This design was run with a modified .lib file in place of the original IHP SG13G2 PDK's. Gate delays, capacitances and power were changed (see the excerpt below), so these are not the results of the original IHP SG13G2. The PDK's .lef, .gds and wire RC files are unchanged.

[src/rtl/nic8_io_pkg.sv]
// Shared types and constants for the nic8 CPU I/O ports.
package nic8_io_pkg;

   localparam int unsigned UART_DATA_BITS  = 8;
   localparam int unsigned UART_FRAME_BITS = 10;

   typedef enum logic [1:0] {
      IDLE  = 2'd0,
      START = 2'd1,
      DATA  = 2'd2,
      STOP  = 2'd3
   } tx_state_t;

endpackage

[src/rtl/sync_fifo.sv]
// Synchronous FIFO with a registered occupancy count. A push while full is
// dropped (full is judged before any same-edge pop) and flagged on drop_o.
module sync_fifo #(
   parameter int unsigned WIDTH = 8,
   parameter int unsigned DEPTH = 8
) (
   input  logic                     clk_i,
   input  logic                     rst_ni,
   input  logic                     push_i,
   input  logic [WIDTH-1:0]         data_i,
   input  logic                     pop_i,
   output logic [WIDTH-1:0]         data_o,
   output logic                     full_o,
   output logic                     empty_o,
   output logic [$clog2(DEPTH):0]   count_o,
   output logic                     drop_o
);

   localparam int unsigned AW = $clog2(DEPTH);

   logic [WIDTH-1:0] mem_q [DEPTH];
   logic [AW-1:0]    wr_ptr_q, wr_ptr_d;
   logic [AW-1:0]    rd_ptr_q, rd_ptr_d;
   logic [AW:0]      count_q, count_d;
   logic             full_q, full_d;
   logic             empty_q, empty_d;
   logic             push_ok, pop_ok;

   // Next pointers and occupancy; flags are derived from the next count so
   // they change on the same edge as the push/pop that causes them.
   always_comb begin
      push_ok  = push_i && !full_q;
      pop_ok   = pop_i && !empty_q;
      wr_ptr_d = wr_ptr_q;
      rd_ptr_d = rd_ptr_q;
      count_d  = count_q;
      if (push_ok) wr_ptr_d = wr_ptr_q + AW'(1);
      if (pop_ok)  rd_ptr_d = rd_ptr_q + AW'(1);
      case ({push_ok, pop_ok})
         2'b10:   count_d = count_q + (AW+1)'(1);
         2'b01:   count_d = count_q - (AW+1)'(1);
         default: count_d = count_q;
      endcase
      full_d  = (count_d == (AW+1)'(DEPTH));
      empty_d = (count_d == '0);
   end

   // Pointer, count and flag registers.
   always_ff @(posedge clk_i) begin
      if (!rst_ni) begin
         wr_ptr_q <= '0;
         rd_ptr_q <= '0;
         count_q  <= '0;
         full_q   <= 1'b0;
         empty_q  <= 1'b1;
      end else begin
         wr_ptr_q <= wr_ptr_d;
         rd_ptr_q <= rd_ptr_d;
         count_q  <= count_d;
         full_q   <= full_d;
         empty_q  <= empty_d;
      end
   end

   // Storage array; contents need no reset since count gates every read.
   always_ff @(posedge clk_i) begin
      if (rst_ni && push_ok) mem_q[wr_ptr_q] <= data_i;
   end

   assign data_o  = mem_q[rd_ptr_q];
   assign full_o  = full_q;
   assign empty_o = empty_q;
   assign count_o = count_q;
   assign drop_o  = push_i && full_q;

endmodule

[src/rtl/out_port_uart.sv]
// CPU OUT-port stage: buffers strobed bus bytes and sends them as 8N1 frames.
module out_port_uart
   import nic8_io_pkg::*;
#(
   parameter int unsigned CLKS_PER_BIT = 4,
   parameter int unsigned DEPTH        = 8
) (
   input  logic                    clk,
   input  logic                    reset,
   input  logic [7:0]              dbus,
   input  logic                    out_strobe,
   output logic                    tx,
   output logic                    full,
   output logic                    empty,
   output logic [$clog2(DEPTH):0]  count,
   output logic                    overflow,
   output logic                    busy
);

   localparam logic [7:0] TIMER_LAST = 8'(CLKS_PER_BIT - 1);
   localparam logic [2:0] BIT_LAST   = 3'(UART_DATA_BITS - 1);

   tx_state_t  state_q, state_d;
   logic [7:0] timer_q, timer_d;
   logic [2:0] bit_idx_q, bit_idx_d;
   logic [7:0] shreg_q, shreg_d;
   logic       ovf_q, ovf_d;
   logic       pop;
   logic       drop;
   logic       fifo_empty;
   logic [7:0] head;
   logic       timer_last;

   sync_fifo #(
      .WIDTH (8),
      .DEPTH (DEPTH)
   ) u_fifo (
      .clk_i   (clk),
      .rst_ni  (reset),
      .push_i  (out_strobe),
      .data_i  (dbus),
      .pop_i   (pop),
      .data_o  (head),
      .full_o  (full),
      .empty_o (fifo_empty),
      .count_o (count),
      .drop_o  (drop)
   );

   assign timer_last = (timer_q == TIMER_LAST);

   // State, timer, shifter and sticky overflow registers.
   always_ff @(posedge clk) begin
      if (!reset) begin
         state_q   <= IDLE;
         timer_q   <= '0;
         bit_idx_q <= '0;
         shreg_q   <= '0;
         ovf_q     <= 1'b0;
      end else begin
         state_q   <= state_d;
         timer_q   <= timer_d;
         bit_idx_q <= bit_idx_d;
         shreg_q   <= shreg_d;
         ovf_q     <= ovf_d;
      end
   end

   // Next state: the timer restarts at every state or bit change, and the
   // last STOP cycle may chain straight into the next START.
   always_comb begin
      state_d   = state_q;
      timer_d   = timer_q + 8'd1;
      bit_idx_d = bit_idx_q;
      shreg_d   = shreg_q;
      pop       = 1'b0;
      ovf_d     = ovf_q | drop;
      case (state_q)
         IDLE: begin
            timer_d = '0;
            if (!fifo_empty) begin
               shreg_d = head;
               pop     = 1'b1;
               state_d = START;
            end
         end
         START: begin
            if (timer_last) begin
               timer_d   = '0;
               bit_idx_d = '0;
               state_d   = DATA;
            end
         end
         DATA: begin
            if (timer_last) begin
               timer_d   = '0;
               shreg_d   = {1'b0, shreg_q[7:1]};
               bit_idx_d = bit_idx_q + 3'd1;
               if (bit_idx_q == BIT_LAST) state_d = STOP;
            end
         end
         STOP: begin
            if (timer_last) begin
               timer_d = '0;
               if (!fifo_empty) begin
                  shreg_d = head;
                  pop     = 1'b1;
                  state_d = START;
               end else begin
                  state_d = IDLE;
               end
            end
         end
         default: state_d = IDLE;
      endcase
   end

   // Line level and busy flag from the current state only.
   always_comb begin
      tx   = 1'b1;
      busy = (state_q != IDLE);
      case (state_q)
         START:   tx = 1'b0;
         DATA:    tx = shreg_q[0];
         default: tx = 1'b1;
      endcase
   end

   assign empty    = fifo_empty;
   assign overflow = ovf_q;

endmodule

[config.mk]
export PLATFORM = ihp-sg13g2
export DESIGN_NAME = out_port_uart
export DESIGN_NICKNAME = d
export VERILOG_FILES = /design/src/rtl/nic8_io_pkg.sv /design/src/rtl/sync_fifo.sv /design/src/rtl/out_port_uart.sv
export SDC_FILE = /design/constraint.sdc
export NUM_CORES = 1
export LEC_CHECK = 0
export ABC_AREA = 1
export CAP_MARGIN = 20
export CORE_MARGIN = 20
export CORE_UTILIZATION = 35
export DETAILED_ROUTE_END_ITERATION = 7
export DONT_BUFFER_PORTS = 1
export LIB_FILES = /design/modified/sg13g2_stdcell_typ_1p20V_25C.lib
export PLACE_DENSITY_LB_ADDON = 0.3
export SETUP_SLACK_MARGIN = 0.5
export SLEW_MARGIN = 10
export SYNTH_ARGS = -nofsm -noshare
export SYNTH_HDL_FRONTEND = slang
export SYNTH_HIERARCHICAL = 1
export SYNTH_SLANG_ARGS = --single-unit
[constraint.sdc]
create_clock -name clk -period 2.9 [get_ports clk]
set_input_delay 0.29 -clock clk [delete_from_list [all_inputs] [get_ports clk]]
set_output_delay 0.29 -clock clk [all_outputs]
set_load 0.02 [all_outputs]
[ihp-sg13g2_excerpts/config.mk]
# Excerpt of ihp-sg13g2/config.mk
# A value set with ?= is a default, which the design's own settings replace.
export DONT_USE_CELLS += \
sg13g2_lgcp_1 \
sg13g2_sighold \
sg13g2_slgcp_1 \
sg13g2_dfrbp_2
export IO_PLACER_V ?= Metal2
export IO_PLACER_H ?= Metal3
export CORE_MARGIN ?= 17.5
export PLACE_DENSITY ?= 0.65
export MIN_ROUTING_LAYER    ?= Metal2
export MAX_ROUTING_LAYER    ?= Metal5
[ihp-sg13g2_excerpts/tech.lef]
# Excerpt of ihp-sg13g2/lef/sg13g2_tech.lef
LAYER Metal2
  TYPE ROUTING ;
  DIRECTION VERTICAL ;
  PITCH 0.48 ;
  WIDTH 0.20 ;
END Metal2
LAYER Metal3
  TYPE ROUTING ;
  DIRECTION HORIZONTAL ;
  PITCH 0.42 ;
  WIDTH 0.20 ;
END Metal3
LAYER Metal4
  TYPE ROUTING ;
  DIRECTION VERTICAL ;
  PITCH 0.48 ;
  WIDTH 0.20 ;
END Metal4
LAYER Metal5
  TYPE ROUTING ;
  DIRECTION HORIZONTAL ;
  PITCH 0.42 ;
  WIDTH 0.20 ;
END Metal5
# Excerpt of ihp-sg13g2/lef/sg13g2_stdcell.lef
SITE CoreSite
  CLASS CORE ;
  SIZE 0.48 BY 3.78 ;
END CoreSite
[ihp-sg13g2_excerpts/setRC.tcl]
# Excerpt of ihp-sg13g2/setRC.tcl
# Resistance in kohm and capacitance in pF, per um of wire. Final timing uses extracted values instead.
set_layer_rc -layer Metal2 -resistance 2.53519E-03 -capacitance 1.69121E-04
set_layer_rc -layer Metal3 -resistance 1.54329E-03 -capacitance 1.82832E-04
set_layer_rc -layer Metal4 -resistance 6.31424E-04 -capacitance 1.66454E-04
set_layer_rc -layer Metal5 -resistance 6.84051E-04 -capacitance 8.57431E-05
set_wire_rc -signal -resistance 2.07259E-03 -capacitance 1.73072E-04
set_wire_rc -clock -resistance 2.48603E-03 -capacitance 1.44812E-04
[ihp-sg13g2_excerpts/modified/cells.lib]
/* modified .lib: these are not the original PDK's values */
/* Excerpt of the modified library that the flow read. Cells: for some kinds of gate, the type with
   the most instances after synthesis of run 1. Some cells of the worst setup path after synthesis
   of run 1 are included. Some of that path's arcs have their delay table, with only the index
   points near the path's slews and loads. Further tables are examples, with their first few index
   points only. Other cells, attributes and tables are omitted. */
/* /design/modified/sg13g2_stdcell_typ_1p20V_25C.lib (modified) */
library (sg13g2_stdcell_typ_1p20V_25C) {
  delay_model : table_lookup;
  capacitive_load_unit (1,pf);
  leakage_power_unit : "1pW";
  time_unit : "1ns";
  voltage_unit : "1V";
  nom_voltage : 1.2;
  power_lut_template (POWER_7x7ds1) {
    variable_1 : input_transition_time;
    variable_2 : total_output_net_capacitance;
  }
  lu_table_template (TIMING_DELAY_7x7ds1) {
    variable_1 : input_net_transition;
    variable_2 : total_output_net_capacitance;
  }
  power_lut_template (passive_POWER_7x1ds1) {
    variable_1 : input_transition_time;
  }
  cell (sg13g2_a21oi_1) {
    area : 9.072;
    cell_leakage_power : 51.5147;
    pin (Y) {
      direction : "output";
      function : "!((A1*A2)+B1)";
      max_capacitance : 0.3;
      timing () {
        related_pin : "A1";
        timing_sense : negative_unate;
        timing_type : combinational;
        cell_rise (TIMING_DELAY_7x7ds1) {
          index_1 ("0.0186, 0.0966");
          index_2 ("0.001, 0.0234");
          values ( \
            "0.0698962, 0.266267", \
            "0.108245, 0.314631" \
          );
        }
      }
    }
    pin (A1) {
      direction : "input";
      capacitance : 0.0022303;
      rise_capacitance : 0.00220958;
      fall_capacitance : 0.00225102;
    }
    pin (A2) {
      direction : "input";
      capacitance : 0.00225662;
      rise_capacitance : 0.00229091;
      fall_capacitance : 0.00222234;
    }
    pin (B1) {
      direction : "input";
      capacitance : 0.00212993;
      rise_capacitance : 0.00218211;
      fall_capacitance : 0.00207776;
    }
  }
  cell (sg13g2_and2_1) {
    area : 9.072;
    cell_leakage_power : 110.088;
    pin (X) {
      direction : "output";
      function : "(A*B)";
      max_capacitance : 0.3;
      timing () {
        related_pin : "A";
        timing_sense : positive_unate;
        timing_type : combinational;
        cell_rise (TIMING_DELAY_7x7ds1) {
          index_1 ("0.0186, 0.0966, 0.174");
          index_2 ("0.001, 0.0234, 0.039");
          values ( \
            "0.0716013, 0.145889, 0.193088", \
            "0.106366, 0.181705, 0.228822", \
            "0.12918, 0.205411, 0.252772" \
          );
        }
      }
    }
    pin (A) {
      direction : "input";
      capacitance : 0.00175437;
      rise_capacitance : 0.00175562;
      fall_capacitance : 0.00175311;
    }
    pin (B) {
      direction : "input";
      capacitance : 0.00174992;
      rise_capacitance : 0.00178675;
      fall_capacitance : 0.00171309;
    }
  }
  cell (sg13g2_buf_4) {
    area : 14.5152;
    cell_leakage_power : 303.619;
    pin (X) {
      direction : "output";
      function : "A";
      max_capacitance : 1.2;
      timing () {
        related_pin : "A";
        timing_sense : positive_unate;
        timing_type : combinational;
        cell_rise (TIMING_DELAY_7x7ds1) {
          index_1 ("0.0186, 0.0966");
          index_2 ("0.001, 0.0936");
          values ( \
            "0.0992078, 0.205061", \
            "0.157587, 0.265096" \
          );
        }
      }
    }
    pin (A) {
      direction : "input";
      capacitance : 0.00296172;
      rise_capacitance : 0.00308736;
      fall_capacitance : 0.00283609;
    }
  }
  cell (sg13g2_dfrbpq_1) {
    area : 48.9888;
    cell_leakage_power : 326.73;
    pin (Q) {
      direction : "output";
      function : "IQ";
      max_capacitance : 0.3;
      timing () {
        related_pin : "CLK";
        timing_sense : non_unate;
        timing_type : rising_edge;
        cell_fall (TIMING_DELAY_7x7ds1) {
          index_1 ("0.0186, 0.0966, 0.174");
          index_2 ("0.001, 0.0234, 0.039");
          values ( \
            "0.269999, 0.365957, 0.426529", \
            "0.335815, 0.431993, 0.492805", \
            "0.38006, 0.476187, 0.536933" \
          );
        }
      }
    }
    pin (CLK) {
      direction : "input";
      capacitance : 0.00240962;
      rise_capacitance : 0.00258333;
      fall_capacitance : 0.00220696;
      internal_power () {
        rise_power (passive_POWER_7x1ds1) {
          index_1 ("0.0186, 0.0966");
          values ( \
            "0.00850604, 0.00820859" \
          );
        }
      }
    }
    pin (D) {
      direction : "input";
      capacitance : 0.00123507;
      rise_capacitance : 0.00122629;
      fall_capacitance : 0.00124386;
    }
    pin (RESET_B) {
      direction : "input";
      capacitance : 0.00442539;
      rise_capacitance : 0.00443403;
      fall_capacitance : 0.00441819;
    }
    ff (IQ,IQN) {
      clear : "RESET_B'";
      clocked_on : "CLK";
      next_state : "D";
    }
  }
  cell (sg13g2_inv_1) {
    area : 5.4432;
    cell_leakage_power : 27.7214;
    pin (Y) {
      direction : "output";
      function : "!(A)";
      max_capacitance : 0.3;
      timing () {
        related_pin : "A";
        timing_sense : negative_unate;
        timing_type : combinational;
        cell_fall (TIMING_DELAY_7x7ds1) {
          index_1 ("0.0966, 0.174");
          index_2 ("0.001, 0.0234, 0.039");
          values ( \
            "0.055161, 0.163811, 0.21612", \
            "0.0700655, 0.211134, 0.272679" \
          );
        }
      }
    }
    pin (A) {
      direction : "input";
      capacitance : 0.0028101;
      rise_capacitance : 0.00286082;
      fall_capacitance : 0.0027594;
    }
  }
  cell (sg13g2_mux2_1) {
    area : 18.144;
    cell_leakage_power : 189.681;
    pin (X) {
      direction : "output";
      function : "(!S*A0)+(S*A1)";
      max_capacitance : 0.3;
      timing () {
        related_pin : "A0";
        timing_sense : positive_unate;
        timing_type : combinational;
        cell_rise (TIMING_DELAY_7x7ds1) {
          index_1 ("0.0186, 0.0966");
          index_2 ("0.001, 0.0234");
          values ( \
            "0.14075, 0.266564", \
            "0.20402, 0.330426" \
          );
        }
      }
    }
    pin (A0) {
      direction : "input";
      capacitance : 0.00280836;
      rise_capacitance : 0.00285124;
      fall_capacitance : 0.00276546;
    }
    pin (A1) {
      direction : "input";
      capacitance : 0.00291346;
      rise_capacitance : 0.00295617;
      fall_capacitance : 0.00287074;
    }
    pin (S) {
      direction : "input";
      capacitance : 0.00510081;
      rise_capacitance : 0.00514756;
      fall_capacitance : 0.00505407;
    }
  }
  cell (sg13g2_nand2_1) {
    area : 7.2576;
    cell_leakage_power : 40.6228;
    pin (Y) {
      direction : "output";
      function : "!(A*B)";
      max_capacitance : 0.3;
      internal_power () {
        related_pin : "B";
        rise_power (POWER_7x7ds1) {
          index_1 ("0.0186, 0.0966");
          index_2 ("0.001, 0.0234");
          values ( \
            "0.00109335, 0.00117604", \
            "0.00100784, 0.00109974" \
          );
        }
      }
    }
    pin (A) {
      direction : "input";
      capacitance : 0.00199129;
      rise_capacitance : 0.00202007;
      fall_capacitance : 0.00196251;
    }
    pin (B) {
      direction : "input";
      capacitance : 0.0020549;
      rise_capacitance : 0.00213626;
      fall_capacitance : 0.00197354;
    }
  }
  cell (sg13g2_nand2_2) {
    area : 10.8864;
    pin (Y) {
      direction : "output";
      function : "!(A*B)";
      max_capacitance : 0.6;
      timing () {
        related_pin : "B";
        timing_sense : negative_unate;
        timing_type : combinational;
        cell_fall (TIMING_DELAY_7x7ds1) {
          index_1 ("0.174, 0.3294");
          index_2 ("0.001, 0.0468");
          values ( \
            "0.113869, 0.324742", \
            "0.140775, 0.408137" \
          );
        }
      }
    }
    pin (A) {
      direction : "input";
      capacitance : 0.00385822;
      rise_capacitance : 0.00392211;
      fall_capacitance : 0.00379433;
    }
    pin (B) {
      direction : "input";
      capacitance : 0.00394206;
      rise_capacitance : 0.00410709;
      fall_capacitance : 0.00377703;
    }
  }
  cell (sg13g2_nor2_1) {
    area : 7.2576;
    cell_leakage_power : 69.6557;
    pin (Y) {
      direction : "output";
      function : "!(A+B)";
      max_capacitance : 0.3;
    }
    pin (A) {
      direction : "input";
      capacitance : 0.00234132;
      rise_capacitance : 0.00231938;
      fall_capacitance : 0.00236327;
    }
    pin (B) {
      direction : "input";
      capacitance : 0.00224768;
      rise_capacitance : 0.00230443;
      fall_capacitance : 0.00219091;
    }
  }
  cell (sg13g2_nor3_1) {
    area : 9.072;
    pin (Y) {
      direction : "output";
      function : "!(A+B+C)";
      max_capacitance : 0.3;
      timing () {
        related_pin : "B";
        timing_sense : negative_unate;
        timing_type : combinational;
        cell_rise (TIMING_DELAY_7x7ds1) {
          index_1 ("0.0186, 0.0966");
          index_2 ("0.001, 0.0234");
          values ( \
            "0.10842, 0.410651", \
            "0.146654, 0.454319" \
          );
        }
      }
    }
    pin (A) {
      direction : "input";
      capacitance : 0.00231845;
      rise_capacitance : 0.002287;
      fall_capacitance : 0.0023499;
    }
    pin (B) {
      direction : "input";
      capacitance : 0.00232714;
      rise_capacitance : 0.00231974;
      fall_capacitance : 0.00233455;
    }
    pin (C) {
      direction : "input";
      capacitance : 0.00223205;
      rise_capacitance : 0.00229166;
      fall_capacitance : 0.00217243;
    }
  }
  cell (sg13g2_o21ai_1) {
    area : 9.072;
    cell_leakage_power : 65.8528;
    pin (Y) {
      direction : "output";
      function : "!((A1+A2)*B1)";
      max_capacitance : 0.3;
      timing () {
        related_pin : "A1";
        timing_sense : negative_unate;
        timing_type : combinational;
        cell_rise (TIMING_DELAY_7x7ds1) {
          index_1 ("0.0186, 0.0966");
          index_2 ("0.001, 0.0234, 0.039");
          values ( \
            "0.090236, 0.301896, 0.446828", \
            "0.12872, 0.345643, 0.490957" \
          );
        }
      }
      internal_power () {
        related_pin : "B1";
        rise_power (POWER_7x7ds1) {
          index_1 ("0.0186, 0.0966, 0.174");
          index_2 ("0.001, 0.0234");
          values ( \
            "0.00139817, 0.00182217", \
            "0.00127155, 0.00162731", \
            "0.00139397, 0.00150788" \
          );
        }
      }
    }
    pin (A1) {
      direction : "input";
      capacitance : 0.00343898;
      rise_capacitance : 0.00353346;
      fall_capacitance : 0.0033445;
    }
    pin (A2) {
      direction : "input";
      capacitance : 0.00340741;
      rise_capacitance : 0.00359809;
      fall_capacitance : 0.00321673;
    }
    pin (B1) {
      direction : "input";
      capacitance : 0.00327382;
      rise_capacitance : 0.00336561;
      fall_capacitance : 0.00318203;
    }
  }
  cell (sg13g2_or2_1) {
    area : 9.072;
    cell_leakage_power : 82.7244;
    pin (X) {
      direction : "output";
      function : "(A+B)";
      max_capacitance : 0.3;
      timing () {
        related_pin : "A";
        timing_sense : positive_unate;
        timing_type : combinational;
        cell_rise (TIMING_DELAY_7x7ds1) {
          index_1 ("0.0186, 0.0966");
          index_2 ("0.001, 0.0234, 0.039");
          values ( \
            "0.0879321, 0.190852, 0.258607", \
            "0.145907, 0.249644, 0.317482" \
          );
        }
      }
    }
    pin (A) {
      direction : "input";
      capacitance : 0.00192563;
      rise_capacitance : 0.00191825;
      fall_capacitance : 0.00193299;
    }
    pin (B) {
      direction : "input";
      capacitance : 0.00179175;
      rise_capacitance : 0.00183219;
      fall_capacitance : 0.00175131;
    }
  }
  cell (sg13g2_tiehi) {
    area : 7.2576;
    cell_leakage_power : 44.1302;
    pin (L_HI) {
      direction : "output";
      function : "1";
    }
  }
  cell (sg13g2_xnor2_1) {
    area : 14.5152;
    cell_leakage_power : 120.756;
    pin (Y) {
      direction : "output";
      function : "!(A^B)";
      max_capacitance : 0.3;
      timing () {
        related_pin : "A";
        timing_sense : non_unate;
        timing_type : combinational;
        cell_rise (TIMING_DELAY_7x7ds1) {
          index_1 ("0.0186, 0.0966");
          index_2 ("0.001, 0.0234, 0.039");
          values ( \
            "0.0881217, 0.301992, 0.447682", \
            "0.132739, 0.354104, 0.500384" \
          );
        }
      }
    }
    pin (A) {
      direction : "input";
      capacitance : 0.00505961;
      rise_capacitance : 0.00508948;
      fall_capacitance : 0.00502974;
    }
    pin (B) {
      direction : "input";
      capacitance : 0.00457948;
      rise_capacitance : 0.00459865;
      fall_capacitance : 0.00456031;
    }
  }
}
# results with the modified .lib
Yosys cells after proc, flatten, opt, wreduce, memory -nomap -nowiden
Memory sizes are Yosys's and may differ from the RTL's. A register that Yosys moved wholly into a read port is not among the register bits.
Index checks and enable logic that the tools add are counted.
{"block": "op_classes", "n_reduce_logical": 15, "muxes": 25, "n_eq_ne": 13, "n_addsub": 6, "n_bitwise": 1}
{"op": "$mux W8", "count": 4}
{"op": "$pmux W8 S3", "count": 1}
{"op": "$pmux W8 S2", "count": 1}
{"op": "$mux W3", "count": 4}
{"op": "$mux W2", "count": 5}
{"op": "$ne A2 B2 Y1 const B", "count": 5}
{"op": "$add A3 B1 Y3 const B", "count": 3}
{"op": "$add A8 B1 Y8 const B", "count": 1}
{"op": "$eq A8 B2 Y1 const B", "count": 1}
{"op": "$pmux W2 S4", "count": 1}
{"op": "$pmux W4 S2", "count": 1}
{"op": "$eq A2 B2 Y1 const B", "count": 3}
{"op": "$pmux W3 S2", "count": 1}
{"op": "$reduce_and A3 Y1", "count": 2}
{"op": "$mux W1", "count": 5}
{"op": "$reduce_and A5 Y1", "count": 1}
{"op": "$add A4 B1 Y4 const B", "count": 1}
{"op": "$eq A2 B1 Y1 const B", "count": 2}
{"op": "$eq A4 B4 Y1 const B", "count": 1}
{"op": "$logic_and A1 B1 Y1", "count": 4}
{"op": "$logic_not A4 Y1", "count": 1}
{"op": "$pmux W1 S2", "count": 2}
{"op": "$reduce_bool A2 Y1", "count": 2}
{"op": "$sub A4 B1 Y4 const B", "count": 1}
{"op": "6 further kinds", "count": 7}
{"block": "totals", "inputBits": 11, "wordCells": 71, "n_memories": 1, "register_bits": 34, "output_inout_bits": 9, "ram_bits": 64}
{"memory": "u_fifo.mem_q", "depth": 8, "word_bits": 8, "read_ports": 1, "rd_ports_with_merged_regs": 1, "wr": 1, "line_no": "sync_fifo.sv:21", "source": "logic [WIDTH-1:0] mem_q [DEPTH];"}

Depth between registers and ports, before layout
Gate-level depths: netlist of run 1.
{"block": "logic_depth", "word_depth": 7, "ltp_mapped": 15, "ltp_nobuf": 15}

Hierarchy
Netlist of run 1, hierarchy kept.
{"module": "sync_fifo", "seq_area_each_um2": 3870.1, "instances": 1, "cells_per_inst": 430, "area_per_inst_um2": 6943.4}
{"module": "out_port_uart", "seq_area_each_um2": 1077.8, "instances": 1, "cells_per_inst": 153, "area_per_inst_um2": 2231.7}

Least setup slack after synthesis of run 1
Ideal clock, no wire load.
{"block": "synth_path", "path_type": "reg-to-reg", "startpoint": "reg state_q[1]", "endpoint": "reg u_fifo.empty_q, in the netlist u_fifo/empty_o", "t_arrival_ns": 1.873, "required_ns": 2.681, "path_stages_with_launch": 14, "setup_ns": 0.219, "synth_period_minus_slack_ns": 2.092, "path_buffers": 0, "setup_slack_ns": 0.808, "path_cell_list": "dfrbpq_1 -> inv_4 -> nor2_2 -> nor2_1 -> inv_1 -> nor3_1 -> nand2_2 -> nor2_2 -> nand2_1 -> nand2_1 -> nand3_1 -> nand2_2 -> nand3_1 -> nand2_2"}
{"block": "synth_between", "elab_chain_len": 6, "elab_cells_between_ends": 8, "cone_classes": "eq/ne: 3; mux: 2; reduce/logical: 3"}
{"element": "start, declared", "line_no": "out_port_uart.sv:23", "source": "tx_state_t state_q, state_d;"}
{"element": "start signal, assigned", "line_no": "out_port_uart.sv:61", "source": "state_q <= state_d;"}
{"element": "$eq A2 B2 Y1 or $logic_not A2 Y1 (tied branches)", "line_no": "out_port_uart.sv:78", "source": "case (state_q)"}
{"element": "$pmux W1 S2 *", "line_no": "out_port_uart.sv:78"}
{"element": "named net pop", "line_no": "out_port_uart.sv:28", "source": "logic pop;"}
{"element": "$logic_and A1 B1 Y1 *", "line_no": "sync_fifo.sv:33", "source": "pop_ok = pop_i && !empty_q;"}
{"element": "$eq A2 B1 Y1 or $eq A2 B2 Y1 (tied branches)", "line_no": "sync_fifo.sv:39", "source": "case ({push_ok, pop_ok})"}
{"element": "$pmux W4 S2 *", "line_no": "sync_fifo.sv:39"}
{"element": "$logic_not A4 Y1 *", "line_no": "sync_fifo.sv:45", "source": "empty_d = (count_d == '0);"}
{"element": "end signal, assigned", "line_no": "sync_fifo.sv:61", "source": "empty_q <= empty_d;"}
{"element": "end, declared", "line_no": "sync_fifo.sv:26", "source": "logic empty_q, empty_d;"}
The timed path passes the listed nets; every way through them passes the cells marked *.
A chain may end at the register's enable or synchronous reset.

Final worst setup path of run 1
{"block": "layout_path", "startpoint": "reg state_q[0]", "endpoint": "reg u_fifo.empty_q, in the netlist u_fifo/empty_o"}
Same word-level chain as after synthesis.

The excerpt's cells in the synthesized netlist of run 1
{"lib_cell": "dfrbpq_1", "count": 101, "area_um2": 4947.9}
{"lib_cell": "o21ai_1", "count": 94, "area_um2": 852.8}
{"lib_cell": "nand2_1", "count": 80, "area_um2": 580.6}
{"lib_cell": "nor2_1", "count": 51, "area_um2": 370.1}
{"lib_cell": "inv_1", "count": 49, "area_um2": 266.7}
{"lib_cell": "a21oi_1", "count": 41, "area_um2": 372.0}
{"lib_cell": "nand2_2", "count": 30, "area_um2": 326.6}
{"lib_cell": "nor3_1", "count": 14, "area_um2": 127.0}
{"lib_cell": "mux2_1", "count": 8, "area_um2": 145.2}
{"lib_cell": "buf_4", "count": 8, "area_um2": 116.1}
{"lib_cell": "and2_1", "count": 7, "area_um2": 63.5}
{"lib_cell": "tiehi", "count": 2, "area_um2": 14.5}
{"lib_cell": "xnor2_1", "count": 1, "area_um2": 14.5}
{"lib_cell": "or2_1", "count": 1, "area_um2": 9.1}
{"lib_cell": "types not in the excerpt (16)", "count": 96, "area_um2": 968.6}
{"lib_cell": "all cells", "count": 583, "area_um2": 9175.1}

Slew, load and delay along the worst setup path after synthesis of run 1
Ideal clock, no wire load.
{"block": "synth_launch", "path_type": "reg-to-reg", "launch_clk_at_ns": 0.0000}
{"lib_cell": "dfrbpq_1", "pins": "CLK -> Q", "edges": "rise -> fall", "in_slew_ns": 0.0000, "output_load_pF": 0.0172, "arc_delay_ns": 0.3237}
{"lib_cell": "inv_4", "pins": "A -> Y", "edges": "fall -> rise", "in_slew_ns": 0.1067, "output_load_pF": 0.0102, "arc_delay_ns": 0.0581}
{"lib_cell": "nor2_2", "pins": "B -> Y", "edges": "rise -> fall", "in_slew_ns": 0.0464, "output_load_pF": 0.0331, "arc_delay_ns": 0.1118}
{"lib_cell": "nor2_1", "pins": "A -> Y", "edges": "fall -> rise", "in_slew_ns": 0.1137, "output_load_pF": 0.0093, "arc_delay_ns": 0.1839}
{"lib_cell": "inv_1", "pins": "A -> Y", "edges": "rise -> fall", "in_slew_ns": 0.1560, "output_load_pF": 0.0023, "arc_delay_ns": 0.0746}
{"lib_cell": "nor3_1", "pins": "B -> Y", "edges": "fall -> rise", "in_slew_ns": 0.0523, "output_load_pF": 0.0059, "arc_delay_ns": 0.1915}
{"lib_cell": "nand2_2", "pins": "B -> Y", "edges": "rise -> fall", "in_slew_ns": 0.1871, "output_load_pF": 0.0102, "arc_delay_ns": 0.1593}
{"lib_cell": "nor2_2", "pins": "A -> Y", "edges": "fall -> rise", "in_slew_ns": 0.0982, "output_load_pF": 0.0060, "arc_delay_ns": 0.1212}
{"lib_cell": "nand2_1", "pins": "A -> Y", "edges": "rise -> fall", "in_slew_ns": 0.0906, "output_load_pF": 0.0059, "arc_delay_ns": 0.1216}
{"lib_cell": "nand2_1", "pins": "A -> Y", "edges": "fall -> rise", "in_slew_ns": 0.0932, "output_load_pF": 0.0021, "arc_delay_ns": 0.0758}
{"lib_cell": "nand3_1", "pins": "C -> Y", "edges": "rise -> fall", "in_slew_ns": 0.0567, "output_load_pF": 0.0038, "arc_delay_ns": 0.1398}
{"lib_cell": "nand2_2", "pins": "B -> Y", "edges": "fall -> rise", "in_slew_ns": 0.1243, "output_load_pF": 0.0050, "arc_delay_ns": 0.0987}
{"lib_cell": "nand3_1", "pins": "C -> Y", "edges": "rise -> fall", "in_slew_ns": 0.0696, "output_load_pF": 0.0038, "arc_delay_ns": 0.1470}
{"lib_cell": "nand2_2", "pins": "A -> Y", "edges": "fall -> rise", "in_slew_ns": 0.1064, "output_load_pF": 0.0012, "arc_delay_ns": 0.0653}
{"block": "synth_path_end", "t_arrival_ns": 1.8725, "required_ns": 2.6809, "setup_slack_ns": 0.8083}

# results with the modified .lib
==> results of run 1 <==
==> routing by layer <==
metal / vias up / GRT usage, %
Metal5: - / 0
Metal4: 0 / 0
Metal3: 68 / 7.57
Metal2: 1856 / 13.2
Metal1: 2207 / -
==> placed cells by master (no fill, tap or decap), types with 2 or more instances in the layout <==
master / count
a21oi_1: 38
a21oi_2: 3
a22oi_1: 8
and2_1: 6
buf_1: 47
buf_16: 16
buf_2: 8
dfrbpq_1: 92
dfrbpq_2: 9
inv_1: 57
inv_2: 6
inv_4: 3
mux2_1: 8
nand2_1: 72
nand2_2: 38
nand2b_1: 9
nand3_1: 20
nand4_1: 2
nor2_1: 45
nor2_2: 29
nor2b_1: 10
nor3_1: 13
nor3_2: 2
o21ai_1: 94
tiehi: 101
==> per-stage QoR <==
stage               area [µm²]  total power, µW  setup WS [ns]  cells
floorplan                 9890             2140          0.808    682
global placement          9910             2250          0.542    697
detailed placement        9910             2270          0.455    697
CTS                      10800             3420          0.510    727
global route             11000             3620          0.387    745
finish                   11000             3430          0.565    745
==> registers in the layout, summed over array words and instances, names as in the netlist, named ones only <==
signal,cells
u_fifo/mem_q,64
shreg_q,8
u_fifo/wr_ptr_q,3
bit_idx_q,3
u_fifo/rd_ptr_q,3
u_fifo/count_o,4
overflow,1
state_q,2
u_fifo/empty_o,1
timer_q,8
u_fifo/full_o,1
==> worst max-delay path by stage <==
stage	start	endpoint	slack, ns	depth (start not counted)
2_1_floorplan	state_q[1]	u_fifo/empty_o	0.81	13
3_3_place_gp	state_q[1]	u_fifo/empty_o	0.54	13
3_5_place_dp	state_q[1]	u_fifo/full_o	0.46	13
4_1_cts	timer_q[6]	u_fifo/full_o	0.51	15
5_1_grt	state_q[0]	u_fifo/empty_o	0.39	13
6_report	state_q[0]	u_fifo/empty_o	0.56	13
==> cell type report <==
cell class | count | area, µm²
fill | 1612 | 14600
clock buffer | 17 | 749
timing repair buffer | 56 | 430
multi-input combinational | 404 | 3720
sequential | 101 | 4960
inverter | 55 | 327
tie | 101 | 733
clock inverter | 11 | 59.9
==> worst reg2reg max path, stage by stage (launching register included) <==
cell	delay [ns]
dfrbpq_1	0.37
inv_1	0.13
nor2_2	0.13
nor2_2	0.11
inv_1	0.07
nor3_2	0.06
nand2_2	0.13
buf_1	0.14
nand4_1	0.30
nand2_1	0.17
nand3_1	0.16
nand2_2	0.11
nand3_1	0.18
nand2_2	0.07
==> kinds of logic after synthesis <==
family	after synthesis	share of synthesized area [%]
AOI/OAI and AO/OA	144	14.4
xor gates and xnor gates	1	0.158
buffers and inverters	76	6.23
DFF	101	53.9
muxes	8	1.58
other	2	0.158
and+or+nand+nor	251	23.5
==> what timing repair did <==
item / CTS / global route
hold buffers: 1 / 0
pin swaps: 1 / 13
resized for setup: 2 / 34
setup endpoints to repair: 2 / 14
endpoints found under the hold margin: 1 / 0
setup buffers: 1 / 18
==> synthesized netlist by cell type, drive strengths merged <==
library cell / n / area [µm²]
and2: 7 / 63.5
xnor2: 1 / 14.5
and4: 1 / 14.5
nor3: 15 / 143
nor2: 74 / 621
or2: 1 / 9.07
buf: 21 / 250
nand2: 110 / 907
nand3: 20 / 181
tiehi: 2 / 14.5
a21o: 1 / 12.7
dfrbpq: 101 / 4950
a22oi: 8 / 86.8
inv: 55 / 321
nand2b: 9 / 81.6
nor4: 1 / 10.9
mux2: 8 / 145
and3: 1 / 12.7
o21ai: 94 / 853
nor2b: 10 / 90.7
a21oi: 41 / 372
nand4: 2 / 21.8
==> power by group through the flow <==
stage	Clock [µW]	Combinational (µW)	Sequential [µW]
6_report	1140	517	1780
5_1_grt	1220	602	1800
4_1_cts	1170	478	1780
3_5_place_dp	0	469	1800
3_3_place_gp	0	457	1790
2_1_floorplan	0	378	1770
==> results.md, run 1 <==
- Worst relative slew slack: 85.5%
- Full die area: 0.0408 mm²
- Cell Pwr Density: 313 mW/mm²
- Cell mode on critical path: nand2_2
- CTS tree: done
- Startpoint Class: register
- Max Cap Viol: 0
- Drt first pass iters: 4
- R2R Path Start: state_q[0]
- Min-Delay Path Class: in2reg
- WHS: 0.0391 ns
- Root Buffer: buf_8
- Combinational share of power: 15.0%
- Largest net degree at the start of global routing: 17
- Distinct cells, synth: 30
- Critical Path, Cell by Cell: inv_1, nor2_2, nor2_2, inv_1, nor3_2, nand2_2, buf_1, nand4_1, nand2_1, nand3_1, nand2_2, nand3_1, nand2_2
- DR vias: 4,131
- Worst Hold End: state_q[1]
- Port Buffer Count: 0
- Worst hold stages: 2
- CTS Buf Count: 17
- Crit-path slowest cell: dfrbpq_1
- Vias in the first global route: 4,031
- P_leak: 0.715 µW
- Routed wl Metal3: 6110 µm
- End-of-flow core utilization: 42.9%
- # DRC: 0
- Status: finished with violations
- Flop-to-flop setup slack: 0.56 ns
- CTS max path bufs: 2
- Period utilization: 80.5%
- Core Rows: 42
- Slew Viols, Final: 0
- Final RePlAce weighted congestion: 0.462
- Area Overhead vs Synth: 19.7%
- CP max stage delay: 0.37 ns
- Reg2reg path depth: 13
- Hold_sp: reset
- Initial core utilization: 35.8%
- CTS sink count: 101
- Final #Nets: 747
- Core area: 0.0256 mm²
- R2R Path End: u_fifo/empty_o
- Cell Area, Synth: 0.00918 mm²
- WL/cell: 20.7 µm
- I/O pins: 20
- DIE WIDTH: 202 µm
- Total length of routed wires: 15,400 µm
- Initial antenna violation count: 0
- H-Tree Depth: 4
- Ys Warns: 4
- CP Data Required Time: 3.08 ns
- WP buf/inv: 3
- Clk Latency, worst-skew pair: 0.40 ns
- Mapped Cells: 583
- Via-per-instance ratio: 5.54
- Worst-path clk slew: 0.04 ns
- Final antenna-violating net count: 0
- Clock Power Share: 33.2%
- Fmax: 428 MHz
- Layout cell share with drive strength beyond 1: 15.6%
- Seq pwr share: 51.8%
- Worst path arrival time: 2.52 ns
- Final setup fails: 0
- CP delay by family, top: simple AND/OR/NAND/NOR gates
- CP Class: reg2reg
- Switch Pwr: 800 µW
- Failing checks: fanout limit
- Crit-path max FO: 4
- Register area share after synthesis: 53.9%
- Fin Setup TNS: 0 ns
- Syn_area_per_cell: 15.7 µm²
- Ant. Diodes: 0
- Max Used Layer: Metal4
- Aggregate global-route resource usage: 5.04%
- Min cycle time layout: 2.34 ns
- RSZ-0062 raised after global routing: true
- GR Overflow Total: 0
- Slew @ Worst Pin: 0.364 ns
- CP endpoint kind: register
- DR WL Metal4: 291 µm
- Max-fanout violation count: 1
- Pint: 2630 µW
- Switching share of power: 23.3%
- Final hold vios: 0
- Die height: 202 µm
- Tap cell count: 0
- DPL Wire Length: 11,400 µm
- Max Clock Skew: 0.00656 ns
- VDD IR max: 2.12 mV
- Metal2 WL: 9000 µm
- Initial DRC count: 144
- #FFs+latches synth: 101
- First-pass GRT wire length: 24,200 µm
Note: power is estimated with default switching activity, not from simulation.
==> inputs of run 2 (changes only) <==
==> constraint.sdc (replaced) <==
create_clock -name clk -period 2.19 [get_ports clk]
set_input_delay 0.219 -clock clk [delete_from_list [all_inputs] [get_ports clk]]
set_output_delay 0.219 -clock clk [all_outputs]
set_load 0.02 [all_outputs]
# results with the modified .lib
==> run 2 against run 1 <==
The run ends with fanout limit, setup timing unresolved; highest routed layer unchanged; clock-buffer cell count is the same; final cell count is 5.9% higher; via count rose by 3.1%; maximum frequency increased by 0.17%.
==> results.md, run 2 (synthesized netlist as in run 1, its figures left out) <==
- Max Cap Viol: 0 (unchanged)
- Failing checks: fanout limit, setup timing (was fanout limit)
- Cell mode on critical path: nand2_2 (unchanged)
- Final RePlAce weighted congestion: 0.469 (was 0.462)
- Via-per-instance ratio: 5.40 (was 5.54)
- Placed cell areas: 0.0101 mm² (was 0.00991 mm²)
- Final hold vios: 0 (unchanged)
- Max reg flops: 64 (unchanged)
- Full die area: 0.0408 mm² (unchanged)
- Min-Delay Path Class: in2reg (unchanged)
- Max-fanout violation count: 2 (was 1)
- Root Buffer: buf_8 (unchanged)
- Busiest metal layer after global routing: Metal2 (unchanged)
- Drt first pass iters: 4 (unchanged)
- Aggregate global-route resource usage: 5.55% (was 5.04%)
- Startpoint Class: register (unchanged)
- Area Overhead vs Synth: 33.1% (was 19.7%)
- Final antenna-violating net count: 0 (unchanged)
- Fillers: 1,506 (was 1,612)
- DPL Wire Length: 11,800 µm (was 11,400 µm)
- First-pass GRT wire length: 26,400 µm (was 24,200 µm)
- Slew @ Worst Pin: 0.393 ns (was 0.364 ns)
- Worst path arrival time: 2.50 ns (was 2.52 ns)
- Port Buffer Count: 0 (unchanged)
- Layout cell share with drive strength beyond 1: 30.8% (was 15.6%)
- Largest net degree at the start of global routing: 17 (unchanged)
- WL/cell: 21.3 µm (was 20.7 µm)
- CP Launch Point: timer_q[6] (was state_q[0])
- P_leak: 0.683 µW (was 0.715 µW)
- Hold_sp: out_strobe (was reset)
- DR vias: 4,261 (was 4,131)
- RSZ-0062 raised after global routing: true (unchanged)
- Crit-path max FO: 3 (was 4)
- Min cycle time layout: 2.33 ns (was 2.34 ns)
- Final instance area: 0.0122 mm² (was 0.0110 mm²)
- Global routing usage on Metal2: 14.7% (was 13.2%)
- I/O pins: 20 (unchanged)
- CTS Buf Count: 17 (unchanged)
- Tap cell count: 0 (unchanged)
- Metal3 Usage GRT: 8.18% (was 7.57%)
- CP max stage delay: 0.33 ns (was 0.37 ns)
- Ant. Diodes: 0 (unchanged)
- Fmax: 429 MHz (was 428 MHz)
- DIE WIDTH: 202 µm (unchanged)
- Core Rows: 42 (unchanged)
- CTS tree: done (unchanged)
- Cell Pwr Density: 387 mW/mm² (was 313 mW/mm²)
- CP endpoint kind: register (unchanged)
- CTS sink count: 101 (unchanged)
- Crit-path slowest cell: dfrbpq_2 (was dfrbpq_1)
- Final setup fails: 22 (was 0)
- CTS max path bufs: 2 (unchanged)
- VDD IR max: 7.42 mV (was 2.12 mV)
- Max Clock Skew: 0.00366 ns (was 0.00656 ns)
- # DRC: 0 (unchanged)
- Total length of routed wires: 16,800 µm (was 15,400 µm)
- Worst relative slew slack: 84.3% (was 85.5%)
- Post-Place Cells: 706 (was 697)
- Most common cell after layout, fill and taps aside: tiehi (unchanged)
- R2R Path Start: timer_q[6] (was state_q[0])
- Die height: 202 µm (unchanged)
- H-Tree Depth: 4 (unchanged)
- Critical Path, Cell by Cell: nor2_2, and2_1, nand2_2, buf_2, inv_2, nor2_2, nor3_2, and2_2, nand2_2, nand2_2, nand3_1, nand2_2, nor2_2, nor2_2, nand3_1, nand2_2 (was inv_1, nor2_2, nor2_2, inv_1, nor3_2, nand2_2, buf_1, nand4_1, nand2_1, nand3_1, nand2_2, nand3_1, nand2_2)
- Core area: 0.0256 mm² (unchanged)
- Slew Viols, Final: 0 (unchanged)
- Initial core utilization: 35.8% (unchanged)
- Clk Latency, worst-skew pair: 0.41 ns (was 0.40 ns)
- GR Overflow Total: 0 (unchanged)
- Most frequent cells in the layout: 101 x tiehi, 94 x o21ai_1, 93 x nand2_2, 90 x dfrbpq_1, 57 x buf_1 (was 101 x tiehi, 94 x o21ai_1, 92 x dfrbpq_1, 72 x nand2_1, 57 x inv_1)
- Initial antenna violation count: 0 (unchanged)
- Period utilization: 106% (was 80.5%)
- Regs by FF count: u_fifo/mem_q x64, shreg_q x8, timer_q x8 (unchanged)
- Status: finished with violations (unchanged)
- Initial DRC count: 157 (was 144)
- Final worst setup slack: -0.141 ns (was 0.565 ns)
- Worst-path clk slew: 0.04 ns (about the same)
- Final #Nets: 791 (was 747)
- Post-route insts no fill: 789 (was 745)
- CP Class: reg2reg (unchanged)
- CP Data Required Time: 2.36 ns (was 3.08 ns)
- Vias in the first global route: 4,323 (was 4,031)
- Total power: 4720 µW (was 3430 µW)
- Metal4 GRT Util: 0.0646% (was 0%)
- Biggest register: u_fifo/mem_q (unchanged)
## run 2: through the flow
step | setup WS, ns | utilization, % | hold WS (ns) | TNS, ns
detailed placement | -0.0422 | 39.3 | 0.350 | -0.0543
CTS | -0.0230 | 45.6 | -0.0924 | -0.0230
global route | -0.338 | 47.7 | 0.0883 | -6.22
global placement | 0.0203 | 39.3 | 0.350 | 0
finish | -0.141 | 47.7 | 0.0822 | -1.23
floorplan | 0.271 | - | 0.334 | 0
## run 2: layer usage
layer / routed length [µm] / share of wire, %
Metal2: 9720 / 58
Metal3: 6550 / 39
Metal4: 505 / 3.0
Metal5: 0 / 0
## run 2: area by class of cell
class                           count  area (µm²)  area share [%]
Clock buffer                       17         749            6.14
Clock inverter                     11        59.9           0.490
Sequential cell                   101        4970            40.7
Inverter                           55         357            2.93
Timing Repair Buffer              100        1260            10.3
Multi-Input combinational cell    404        4080            33.4
Tie cell                          101         733            6.00
## run 2: where the power goes
group / switching, µW / internal, µW
clock: 511 / 1020
sequential: 128 / 2230
combinational: 506 / 324
## run 2: worst paths after layout
path,to,slack (ns),cells past startpoint
min reg2reg,u_fifo/mem_q[5][3],0.50,2
max reg2reg,u_fifo/empty_o,-0.14,16
min,overflow,0.08,4
max,u_fifo/empty_o,-0.14,16
## run 2: worst max-delay path, delay by kind of cell, from the launching register on
kind	cells	cell delay (ns)
and+or+nand+nor	14	1.60
DFF	1	0.33
buffers and inverters	2	0.18
## run 2: repair_timing
action                     in CTS  in global routing
hold endpoints to repair       16                 14
setup endpoints to repair      94                 99
pin swaps                      54                 31
setup buffers                  35                 17
gates resized for setup       116                 77
hold buffers                    1                  2
